==> config.mk <==
export PLATFORM = ihp-sg13g2
export DESIGN_NAME = rv32m_muldiv_unit
export DESIGN_NICKNAME = d
export VERILOG_FILES = /design/src/rtl/rv32m_muldiv_unit_pkg.sv /design/src/rtl/muldiv_sign_fix.sv /design/src/rtl/rv32m_muldiv_unit.sv
export SDC_FILE = /design/constraint.sdc
export NUM_CORES = 1
export LEC_CHECK = 0
export ABC_AREA = 1
export BUFFER_PORTS_ARGS = -buffer_cell sg13g2_buf_2
export CORE_UTILIZATION = 50
export CTS_CLUSTER_DIAMETER = 60
export DETAILED_ROUTE_END_ITERATION = 12
export HOLD_SLACK_MARGIN = 0.05
export PLACE_DENSITY = 0.71
export SETUP_SLACK_MARGIN = 0.05
export SYNTH_ARGS = -nofsm -noshare
export SYNTH_HDL_FRONTEND = slang
export SYNTH_SLANG_ARGS = --single-unit
==> constraint.sdc <==
create_clock -name clk -period 9.3 [get_ports clk]
set_clock_uncertainty 0.15 [all_clocks]
set_input_delay 0.465 -clock clk [delete_from_list [all_inputs] [get_ports clk]]
set_output_delay 0.465 -clock clk [all_outputs]
set_load 0.005 [all_outputs]
==> src/rtl/rv32m_muldiv_unit_pkg.sv <==
// Shared definitions for the RV32M iterative multiply/divide unit.
package rv32m_muldiv_unit_pkg;

  localparam int XLEN_DEFAULT = 32;

  // RV32M funct3 encodings
  localparam logic [2:0] F3_MUL    = 3'b000;
  localparam logic [2:0] F3_MULH   = 3'b001;
  localparam logic [2:0] F3_MULHSU = 3'b010;
  localparam logic [2:0] F3_MULHU  = 3'b011;
  localparam logic [2:0] F3_DIV    = 3'b100;
  localparam logic [2:0] F3_DIVU   = 3'b101;
  localparam logic [2:0] F3_REM    = 3'b110;
  localparam logic [2:0] F3_REMU   = 3'b111;

  typedef enum logic [1:0] {
    IDLE   = 2'd0,
    CALC   = 2'd1,
    FINISH = 2'd2
  } state_e;

endpackage

==> src/rtl/muldiv_sign_fix.sv <==
// Conditional two's-complement negation. Turns signed operands into
// magnitudes on the way in and restores the sign of results on the way out.
module muldiv_sign_fix #(
  parameter int W = 32
) (
  input  logic [W-1:0] value_i,
  input  logic         negate_i,
  output logic [W-1:0] value_o
);

  assign value_o = negate_i ? (~value_i + W'(1)) : value_i;

endmodule

==> src/rtl/rv32m_muldiv_unit.sv <==
// Iterative RV32M multiply/divide unit: shift-add multiply and restoring
// divide on operand magnitudes, one bit per cycle, with a final sign fix-up.
// Divide-by-zero and signed overflow bypass the iteration.
module rv32m_muldiv_unit
  import rv32m_muldiv_unit_pkg::*;
#(
  parameter int XLEN = XLEN_DEFAULT
) (
  input  logic            clk,
  input  logic            rst,
  input  logic            start,
  input  logic [2:0]      funct3,
  input  logic [XLEN-1:0] rs1_data,
  input  logic [XLEN-1:0] rs2_data,
  output logic            busy,
  output logic            done,
  output logic [XLEN-1:0] result
);

  localparam int CW = $clog2(XLEN);
  localparam logic [XLEN-1:0] INT_MIN = {1'b1, {(XLEN-1){1'b0}}};

  state_e              state_q, state_d;
  logic [2:0]          f3_q, f3_d;
  logic [CW-1:0]       count_q, count_d;
  // Multiply: {partial product hi, multiplier}. Divide: {remainder, quotient}.
  logic [2*XLEN-1:0]   acc_q, acc_d;
  // Multiplicand or divisor magnitude.
  logic [XLEN-1:0]     opb_q, opb_d;
  logic                sign_a_q, sign_a_d;
  logic                sign_b_q, sign_b_d;
  logic                fast_q, fast_d;
  logic                done_q, done_d;
  logic [XLEN-1:0]     result_q, result_d;

  logic                sign_a, sign_b, div_zero, div_ovf;
  logic [XLEN-1:0]     mag_a, mag_b, fast_res;
  logic [XLEN:0]       mul_sum, div_trial;
  logic [2*XLEN-1:0]   prod_fixed;
  logic [XLEN-1:0]     quo_fixed, rem_fixed, final_res;

  // Decode operand signedness and the fast-path cases from the live inputs.
  always_comb begin
    sign_a   = rs1_data[XLEN-1] & ((funct3 == F3_MULH) || (funct3 == F3_MULHSU) ||
                                   (funct3 == F3_DIV)  || (funct3 == F3_REM));
    sign_b   = rs2_data[XLEN-1] & ((funct3 == F3_MULH) || (funct3 == F3_DIV) ||
                                   (funct3 == F3_REM));
    div_zero = funct3[2] && (rs2_data == '0);
    div_ovf  = ((funct3 == F3_DIV) || (funct3 == F3_REM)) &&
               (rs1_data == INT_MIN) && (rs2_data == '1);
    // funct3[1] separates REM/REMU from DIV/DIVU.
    if (div_zero) fast_res = funct3[1] ? rs1_data : '1;
    else          fast_res = funct3[1] ? '0 : INT_MIN;
  end

  muldiv_sign_fix #(.W(XLEN)) u_mag_a (
    .value_i (rs1_data),
    .negate_i(sign_a),
    .value_o (mag_a)
  );

  muldiv_sign_fix #(.W(XLEN)) u_mag_b (
    .value_i (rs2_data),
    .negate_i(sign_b),
    .value_o (mag_b)
  );

  // One iteration of either algorithm, computed from the current accumulator.
  always_comb begin
    mul_sum   = {1'b0, acc_q[2*XLEN-1:XLEN]} + (acc_q[0] ? {1'b0, opb_q} : '0);
    div_trial = acc_q[2*XLEN-1:XLEN-1] - {1'b0, opb_q};
  end

  muldiv_sign_fix #(.W(2*XLEN)) u_fix_prod (
    .value_i (acc_q),
    .negate_i(sign_a_q ^ sign_b_q),
    .value_o (prod_fixed)
  );

  muldiv_sign_fix #(.W(XLEN)) u_fix_quo (
    .value_i (acc_q[XLEN-1:0]),
    .negate_i(sign_a_q ^ sign_b_q),
    .value_o (quo_fixed)
  );

  muldiv_sign_fix #(.W(XLEN)) u_fix_rem (
    .value_i (acc_q[2*XLEN-1:XLEN]),
    .negate_i(sign_a_q),
    .value_o (rem_fixed)
  );

  // Pick the architectural result for the latched op.
  always_comb begin
    final_res = '0;
    case (f3_q)
      F3_MUL:                         final_res = prod_fixed[XLEN-1:0];
      F3_MULH, F3_MULHSU, F3_MULHU:   final_res = prod_fixed[2*XLEN-1:XLEN];
      F3_DIV, F3_DIVU:                final_res = quo_fixed;
      default:                        final_res = rem_fixed;
    endcase
  end

  // Next-state and datapath update.
  always_comb begin
    // NOTE: every variable gets a default first so no path leaves one
    // unassigned; an unassigned path would infer a latch.
    state_d  = state_q;
    f3_d     = f3_q;
    count_d  = count_q;
    acc_d    = acc_q;
    opb_d    = opb_q;
    sign_a_d = sign_a_q;
    sign_b_d = sign_b_q;
    fast_d   = fast_q;
    done_d   = 1'b0;
    result_d = result_q;

    case (state_q)
      IDLE: begin
        if (start) begin
          f3_d     = funct3;
          sign_a_d = sign_a;
          sign_b_d = sign_b;
          opb_d    = mag_b;
          count_d  = '0;
          if (div_zero || div_ovf) begin
            fast_d  = 1'b1;
            acc_d   = {{XLEN{1'b0}}, fast_res};
            state_d = FINISH;
          end else begin
            fast_d  = 1'b0;
            acc_d   = {{XLEN{1'b0}}, mag_a};
            state_d = CALC;
          end
        end
      end

      CALC: begin
        if (f3_q[2]) begin
          // Restoring step: keep the subtraction only if it did not borrow.
          if (!div_trial[XLEN]) acc_d = {div_trial[XLEN-1:0], acc_q[XLEN-2:0], 1'b1};
          else                  acc_d = {acc_q[2*XLEN-2:0], 1'b0};
        end else begin
          acc_d = {mul_sum, acc_q[XLEN-1:1]};
        end
        count_d = count_q + CW'(1);
        if (count_q == CW'(XLEN-1)) state_d = FINISH;
      end

      FINISH: begin
        result_d = fast_q ? acc_q[XLEN-1:0] : final_res;
        done_d   = 1'b1;
        state_d  = IDLE;
      end

      default: state_d = IDLE;
    endcase
  end

  // State and datapath registers with synchronous reset.
  always_ff @(posedge clk) begin
    // NOTE: non-blocking assignments so every register samples the values
    // from before this edge, independent of statement order.
    if (rst) begin
      state_q  <= IDLE;
      f3_q     <= '0;
      count_q  <= '0;
      acc_q    <= '0;
      opb_q    <= '0;
      sign_a_q <= 1'b0;
      sign_b_q <= 1'b0;
      fast_q   <= 1'b0;
      done_q   <= 1'b0;
      result_q <= '0;
    end else begin
      state_q  <= state_d;
      f3_q     <= f3_d;
      count_q  <= count_d;
      acc_q    <= acc_d;
      opb_q    <= opb_d;
      sign_a_q <= sign_a_d;
      sign_b_q <= sign_b_d;
      fast_q   <= fast_d;
      done_q   <= done_d;
      result_q <= result_d;
    end
  end

  assign busy   = (state_q != IDLE);
  assign done   = done_q;
  assign result = result_q;

endmodule

==> impl_metrics.json, run 1 <==
{
  "port_buffers": 103,
  "fp-row-count": 61,
  "multi_input_area_sq_um": 16300,
  "drc": 0,
  "clockBufferDepth": 3,
  "cts_inserted_buffers": 49,
  "ys_seq_area_share_pct": 25.2,
  "final_common_cell": "nand2_1",
  "die_y_um": 270,
  "yosys_register_bits": 142,
  "status": "finished, violations left",
  "min_period_ns": 4.56,
  "arrival_ns": 4.66,
  "yosys_most_used_dff": "dfrbpq_1",
  "crit_path_max_fanout": 7,
  "grt-ovfl-total": 0,
  "utilization_pct": 54.5,
  "gp_congestion": 0.519,
  "layout-drive-gt1-share_pct": 11.4,
  "antenna_found_initial": 0,
  "holdCritPathClass": "register to register",
  "htreeDepth": 5,
  "firstDrtPassIters": 5,
  "p_per_area_nw_per_um2": 71.4,
  "required_ns": 9.40,
  "drv_cap": 0,
  "start_util_pct": 51.0,
  "avgSynthCellArea_sq_um": 11.7,
  "hpwl_um": 53100,
  "wl_metal3_um": 30500,
  "grt.total_usage_pct": 11.6,
  "die_x_um": 270,
  "drt_iter0_markers": 1161,
  "io_pins": 104,
  "taps": 0,
  "drv_fanout": 1,
  "post_cts_resized": 0,
  "cts.sinks": 142,
  "seq_area_sq_um": 6960,
  "yosysWarningCount": 1,
  "hold_buffers": 0,
  "fin_crit_sh_pct": 49.0,
  "postCtsSetupBuffers": 0,
  "tightest_slew_ns": 0.713,
  "finalSetupTns_ns": 0,
  "n_antenna_cell": 0,
  "maxSlewHeadroom_pct": 71.6,
  "clockRootBuffer": "buf_8",
  "nets": 2696,
  "synth_area_sq_um": 27600,
  "synthCells": 2369,
  "worstSetupStartpointType": "register",
  "final.fill_count": 3306,
  "max_freq_ghz": 0.219,
  "clock_latency_ns": 0.38,
  "ys_types": 37,
  "crit_top_cell": "nor2_2",
  "areaGrowthSynthToFinish_pct": 6.83,
  "wl_um": 65100,
  "grt_pass1_vias": 15730,
  "core_area_sq_um": 54100,
  "grt_first_pass_wirelength_um": 101000,
  "crit_type": "register to register",
  "final_hold_viol_count": 0,
  "violations": "max-fanout violations",
  "ir_drop_mv": 2.22,
  "clk_pin_slew_ns": 0.03,
  "final_max_slew_viol_count": 0,
  "route.metal4.wl_um": 3600,
  "setup_viol": 0,
  "routedWlPerCell_um": 24.7,
  "rsz0062_at_grt": "no",
  "cpMaxStageDelayCell": "buf_1",
  "wl_metal2_um": 31000,
  "leakagePower_nw": 1640,
  "die-area_sq_um": 72900,
  "vias": 16260,
  "viasPerCell": 6.16,
  "endpoint_kind": "register",
  "layout_common_cells": "nand2_1, a21oi_1, o21ai_1, nand3_1, nor2_1",
  "grt_max_degree": 17,
  "ant_nets": 0,
  "cts_tree": "built",
  "critical_path.max_stage_delay_ns": 0.26
}
## cells in the mapped netlist, drive strengths merged, types with 4 or more instances
master  count  share of area (%)
xnor2      90                4.7
a22oi      54                2.1
dfrbpq    142                 25
buf       213                 11
nand3b     14               0.64
nand3     197                6.5
xor2       27                1.4
a21oi     292                9.8
a21o        4               0.18
nor4        4               0.16
nand4      26                1.0
nor2b      33                1.1
nor3       70                2.6
a221oi     12               0.63
nor2      213                6.0
o21ai     202                6.6
nand2     480                 13
inv       224                5.2
nand2b     63                2.1
## worst paths after layout
check / slack, ns / start / to / cells after the start
min reg2reg: 0.14 / count_q[1] / count_q[1] / 2
max reg2reg: 4.74 / acc_q[0] / result[24] / 46
max: 4.74 / acc_q[0] / result[24] / 46
min: 0.14 / count_q[1] / count_q[1] / 2
## registers in the layout, indices dropped and copies added, names as in the netlist
name	cells
acc_q	64
opb_q	32
result	32
count_q	5
f3_q	3
state_q	2
done	1
fast_q	1
sign_a_q	1
sign_b_q	1
## logic make-up after synthesis
kind of cell / Yosys count / synth area share, %
AND/OR/NAND/NOR: 1106 / 33.5
AO/OA/AOI/OAI: 564 / 19.4
other: 1 / 0.0263
flip-flops: 142 / 25.2
buffers and inverters: 439 / 15.8
XOR/XNOR: 117 / 6.15
## critical path: cells and delay by family, from the launching register on
family                 cells  cell delay, ns
AND/OR/NAND/NOR           27            2.38
AO/OA/AOI/OAI              5            0.51
flip-flops                 1            0.24
XOR/XNOR                   1            0.11
buffers and inverters     13            1.03
## final cells by class
class | instances | area share, %
clock buffers | 49 | 5.10
inverters | 224 | 4.83
multi-input cells | 1787 | 55.2
tie cells | 142 | 3.49
clock inverters | 14 | 0.258
repair buffers | 280 | 7.52
flip-flops and latches | 142 | 23.6
## where the power goes
part / internal [mW] / switching, mW
clock: 0.515 / 0.244
sequential: 0.881 / 0.0436
combinational: 0.147 / 0.277
total: 1.54 / 0.564
## per-layer routing
| layer | global-route usage [%] | vias up | part of all wire (%) |
|---|---|---|---|
| Metal1 | - | 8257 | - |
| Metal2 | 27.2 | 7411 | 48 |
| Metal3 | 19.5 | 586 | 47 |
| Metal4 | 0.365 | 6 | 5.5 |
| Metal5 | 0 | - | 0.028 |
## metrics by stage
step           hold slack, ns  setup slack (ns)  total power, mW  area [sq um]  std cells
2_1_floorplan           0.112              5.78             1.27         28600       2510
3_3_place_gp            0.124              4.53             1.34         27900       2575
3_5_place_dp            0.136              4.40             1.35         27900       2575
4_1_cts                 0.118              4.80             2.11         29500       2638
5_1_grt                 0.112              4.23             2.20         29500       2638
6_report                0.142              4.74             2.11         29500       2638
Note: power is estimated with default switching activity, not from simulation.
==> inputs of run 2 (changes only) <==
--- a/config.mk
+++ b/config.mk
@@ -11,7 +11,7 @@
 export CTS_CLUSTER_DIAMETER = 60
 export DETAILED_ROUTE_END_ITERATION = 12
 export HOLD_SLACK_MARGIN = 0.05
-export PLACE_DENSITY = 0.71
+export PLACE_DENSITY = 0.73
 export SETUP_SLACK_MARGIN = 0.05
 export SYNTH_ARGS = -nofsm -noshare
 export SYNTH_HDL_FRONTEND = slang
==> constraint.sdc (replaced) <==
create_clock -name clk -period 4.1 [get_ports clk]
set_clock_uncertainty 0.15 [all_clocks]
set_input_delay 0.205 -clock clk [delete_from_list [all_inputs] [get_ports clk]]
set_output_delay 0.205 -clock clk [all_outputs]
set_load 0.005 [all_outputs]
==> impl_metrics.json, run 2 (same netlist as run 1, synthesis figures left out) <==
{
  "r2r-start": "acc_q[0]",
  "htreeDepth": 5,
  "ir_drop_mv": 21.2,
  "critical_path.max_stage_delay_ns": 0.24,
  "clockBufferDepth": 3,
  "grt.total_usage_pct": 11.8,
  "cts_inserted_buffers": 49,
  "start_util_pct": 51.0,
  "top_register": "acc_q",
  "whs_endpoint": "acc_q[25]",
  "drc": 0,
  "areaGrowthSynthToFinish_pct": 14.5,
  "arrival_ns": 4.22,
  "route.metal4.wl_um": 4480,
  "drv_fanout": 1,
  "max_freq_ghz": 0.242,
  "drv_cap": 0,
  "die_x_um": 270,
  "grt_max_degree": 17,
  "required_ns": 4.19,
  "p_per_area_nw_per_um2": 154,
  "violations": "max-fanout violations, negative setup slack",
  "layout-drive-gt1-share_pct": 12.9,
  "layout_common_cells": "nand2_1, a21oi_1, buf_1, o21ai_1, nand3_1",
  "final_max_slew_viol_count": 0,
  "status": "finished, violations left",
  "core_area_sq_um": 54100,
  "hold_depth": 5,
  "worst_r2r_endpoint": "result[19]",
  "endpoint_kind": "register",
  "io_pins": 104,
  "rr_worst_depth": 46,
  "grt-ovfl-total": 0,
  "die_y_um": 270,
  "fp-row-count": 61,
  "clk_pin_slew_ns": 0.03,
  "placed_cell_area_sq_um": 28100,
  "hpwl_um": 53700,
  "fin_area_sq_um": 31600,
  "wl_metal2_um": 33800,
  "cts_tree": "built",
  "setup_viol": 1,
  "maxSlewHeadroom_pct": 84.7,
  "grt_first_pass_wirelength_um": 104000,
  "routedWlPerCell_um": 24.5,
  "ant_nets": 0,
  "wl_um": 68600,
  "taps": 0,
  "tightest_slew_ns": 0.383,
  "die-area_sq_um": 72900,
  "leakagePower_nw": 1570,
  "min_period_ns": 4.12,
  "rsz0062_at_grt": "yes",
  "crit_path_max_fanout": 3,
  "cts.sinks": 142,
  "clockRootBuffer": "buf_8",
  "viasPerCell": 6.18,
  "fin_ws_ns": -0.0249,
  "clock_latency_ns": 0.37,
  "port_buffers": 103,
  "finalPower_mw": 4.88,
  "cpMaxStageDelayCell": "dfrbpq_2",
  "largest_register_ffs": 64,
  "grt_pass1_vias": 15886,
  "holdCritPathClass": "input port to register",
  "nets": 2857,
  "r2r_slack_ns": -0.02,
  "worstSetupStartpointType": "register",
  "antenna_found_initial": 0,
  "hold_ws_ns": 0.0774,
  "vias": 17296,
  "firstDrtPassIters": 5,
  "fin_crit_sh_pct": 101,
  "crit_type": "register to register",
  "drt_iter0_markers": 1348,
  "min_from": "rs1_data[25]",
  "wl_metal3_um": 30100,
  "gp_congestion": 0.515,
  "final_hold_viol_count": 0,
  "final_common_cell": "nand2_1",
  "crit_top_cell": "buf_1",
  "n_antenna_cell": 0
}
run 2: cell count changes in the layout (fill, tap and decap cells not counted), sizes merged:
cell         before  now
buf             329  420
dlygate4sd3       0   70
run 2: through the flow:
stage / util [%] / std cells / setup WS, ns / TNS, ns
after global routing: 58.4 / 2799 / -0.227 / -3.75
after CTS: 56.9 / 2720 / 0.0982 / 0
after floorplan: - / 2510 / 0.728 / 0
final: 58.4 / 2799 / -0.0249 / -0.0249
after detailed placement: 51.8 / 2587 / -0.0319 / -0.123
after global placement: 51.8 / 2587 / 0.0654 / 0
run 2: how the worst max path moves through the flow:
| stage | startpoint | endpoint |
|---|---|---|
| floorplan | acc_q[0] | result[24] |
| global placement | rs1_data[1] | acc_q[3] |
| detailed placement | rs1_data[1] | acc_q[3] |
| CTS | acc_q[0] | result[12] |
| global route | acc_q[0] | result[19] |
| finish | acc_q[0] | result[19] |
run 2: area by class of cell:
type	instances	area, sq um
Clock buffer	49	1500
Clock inverter	14	76.2
Fill cell	3105	22500
Inverter	224	1430
Multi-Input combinational cell	1787	16400
Sequential cell	142	6960
Tie cell	142	1030
Timing Repair Buffer	441	4200
run 2: what timing repair did:
action                                  4_1_cts  5_1_grt
endpoints found under the setup margin        0       99
endpoints found under the hold margin        64        0
hold buffers                                 70        0
setup buffers                                 0       81
resized for setup                             0       57
run 2: worst max-delay path, delay by kind of cell, from the launching register on:
family	cells	cell delay, ns
buffers and inverters	26	1.70
AND/OR/NAND/NOR	17	1.54
AO/OA/AOI/OAI	2	0.24
flip-flops	1	0.24
XOR/XNOR	1	0.13
run 2: layer usage:
metal   GRT usage [%]  vias up  part of all wire, %
Metal1              -     8565                    -
Metal2           28.8     7954                   49
Metal3           19.2      754                   44
Metal4          0.282       23                  6.5
Metal5              0        -                 0.23
run 2: where the power goes:
group	switching [mW]	internal, mW
logic	0.662	0.406
registers	0.103	2.00
clock network	0.539	1.17
total	1.30	3.57
==> inputs of run 3 (changes only) <==
--- a/config.mk
+++ b/config.mk
@@ -7,11 +7,12 @@
 export LEC_CHECK = 0
 export ABC_AREA = 1
 export BUFFER_PORTS_ARGS = -buffer_cell sg13g2_buf_2
+export CORE_MARGIN = 24
 export CORE_UTILIZATION = 50
 export CTS_CLUSTER_DIAMETER = 60
 export DETAILED_ROUTE_END_ITERATION = 12
 export HOLD_SLACK_MARGIN = 0.05
-export PLACE_DENSITY = 0.73
+export PLACE_DENSITY = 0.71
 export SETUP_SLACK_MARGIN = 0.05
 export SYNTH_ARGS = -nofsm -noshare
 export SYNTH_HDL_FRONTEND = slang
==> constraint.sdc (replaced) <==
create_clock -name clk -period 5.1 [get_ports clk]
set_clock_uncertainty 0.15 [all_clocks]
set_input_delay 0.255 -clock clk [delete_from_list [all_inputs] [get_ports clk]]
set_output_delay 0.255 -clock clk [all_outputs]
set_load 0.005 [all_outputs]
==> impl_metrics.json, run 3 (same netlist as run 1, synthesis figures left out) <==
{
  "firstDrtPassIters": 5,
  "wl_um": 66500,
  "clk_pin_slew_ns": 0.03,
  "clkPwrFrac_pct": 35.7,
  "layout-drive-gt1-share_pct": 11.3,
  "start_util_pct": 51.0,
  "min_period_ns": 4.43,
  "cts_tree": "built",
  "port_buffers": 103,
  "cpMaxStageDelayCell": "nor3_1",
  "fin_crit_sh_pct": 86.9,
  "antenna_found_initial": 0,
  "final.fill_count": 3222,
  "top_register": "acc_q",
  "final_max_slew_viol_count": 0,
  "drt_iter0_markers": 1193,
  "netSwitchingPower_mw": 1.03,
  "holdCritPathClass": "input port to register",
  "routedWlPerCell_um": 24.8,
  "core_area_sq_um": 54100,
  "maxSlewHeadroom_pct": 78.6,
  "p_sw_share_pct": 26.7,
  "dpl.cell_count": 2571,
  "clockBufferDepth": 3,
  "violations": "max-fanout violations",
  "placed_cell_area_sq_um": 27900,
  "cell_internal_pwr_mw": 2.83,
  "critical_path.max_stage_delay_ns": 0.42,
  "drv_cap": 0,
  "status": "finished, violations left",
  "final_hold_viol_count": 0,
  "grt.total_usage_pct": 10.7,
  "crit_top_cell": "inv_1",
  "clock_latency_ns": 0.38,
  "fin_area_sq_um": 30200,
  "cts_inserted_buffers": 49,
  "taps": 0,
  "ant_nets": 0,
  "grt_pass1_vias": 15925,
  "post_cts_resized": 0,
  "cp.buffers_inverters": 16,
  "ir_drop_mv": 12.4,
  "vias": 16516,
  "p_per_area_nw_per_um2": 128,
  "grt-ovfl-total": 0,
  "gp_congestion": 0.526,
  "areaGrowthSynthToFinish_pct": 9.39,
  "crit_family": "simple AND/OR/NAND/NOR gates",
  "final_cells": 2679,
  "finalSetupTns_ns": 0,
  "postCtsSetupBuffers": 0,
  "grt_first_pass_wirelength_um": 104000,
  "max_freq_ghz": 0.226,
  "nets": 2737,
  "hold_buffers": 45,
  "crit_type": "input port to register",
  "endpoint_kind": "register",
  "setup_viol": 0,
  "hpwl_um": 54100,
  "tightest_slew_ns": 0.536,
  "comb_power_share_pct": 20.6,
  "n_antenna_cell": 0,
  "cts.sinks": 142,
  "fp-row-count": 61,
  "drc": 0,
  "crit_path_max_fanout": 8,
  "power_frac_seq_pct": 43.7,
  "drv_fanout": 1,
  "die-area_sq_um": 80100,
  "htreeDepth": 5,
  "largest_register_ffs": 64,
  "leakagePower_nw": 1620,
  "viasPerCell": 6.16,
  "worstSetupStartpointType": "input port",
  "clockRootBuffer": "buf_8",
  "rsz0062_at_grt": "no",
  "required_ns": 5.20,
  "final_common_cell": "nand2_1",
  "utilization_pct": 55.8,
  "grt_max_degree": 17,
  "io_pins": 104,
  "die_y_um": 283,
  "die_x_um": 283,
  "layout_common_cells": "nand2_1, a21oi_1, o21ai_1, nand3_1, nor2_1",
  "arrival_ns": 4.53
}
==> run 3: changes by cell type in the layout (fill, tap and decap cells not counted), moves of 5 or more <==
cell	before	now
buf_1	241	172
dlygate4sd3_1	70	45
buf_2	118	104
a21oi_1	268	281
a21oi_2	24	11
nand2_1	435	445
nand2_2	45	35
buf_8	40	33
buf_4	5	0
==> run 3: worst paths after layout <==
check,from,endpoint,slack (ns),cells past startpoint
hold / removal,rs1_data[12],acc_q[12],0.08,5
setup / recovery,rs2_data[1],acc_q[14],0.67,43
hold reg to reg,count_q[1],count_q[1],0.14,2
setup reg to reg,acc_q[31],acc_q[42],0.75,45
==> run 3: power by group through the flow <==
stage / Combinational (mW) / Clock (mW) / Sequential [mW]
after floorplan: 0.673 / 0 / 1.63
after detailed placement: 0.753 / 0 / 1.70
after CTS: 0.782 / 1.39 / 1.69
after global placement: 0.740 / 0 / 1.70
after global routing: 0.883 / 1.45 / 1.70
final: 0.796 / 1.38 / 1.69
==> run 3: area by class of cell <==
| type | instances | area (sq um) | area share (%) |
|---|---|---|---|
| multi-input combinational | 1787 | 16300 | 53.9 |
| sequential | 142 | 6960 | 23.0 |
| timing repair buffer | 321 | 2930 | 9.69 |
| inverter | 224 | 1430 | 4.72 |
| clock buffer | 49 | 1500 | 4.98 |
| clock inverter | 14 | 76.2 | 0.252 |
| tie | 142 | 1030 | 3.41 |
==> run 3: tightest hold or removal path, delay by kind of cell <==
| kind | cells | cell delay [ns] |
|---|---|---|
| compound gates | 2 | 0.12 |
| xor+xnor | 1 | 0.08 |
| buf+inv | 1 | 0.06 |
| simple gates | 1 | 0.04 |
==> run 3: stage by stage <==
stage / power [mW] / hold WS [ns] / setup slack, ns
after floorplan: 2.31 / 0.112 / 1.73
after global placement: 2.44 / 0.123 / 0.801
after detailed placement: 2.46 / 0.128 / 0.721
after CTS: 3.86 / 0.0582 / 0.734
after global routing: 4.03 / 0.0539 / 0.247
final: 3.87 / 0.0784 / 0.668
==> run 3: routing by layer <==
layer   global-route usage [%]  vias up  wire (um)
Metal1                       -     8340          -
Metal2                    25.2     7514      31700
Metal3                    18.0      656      30500
Metal4                   0.441        6       4140
Metal5                       0        -        205
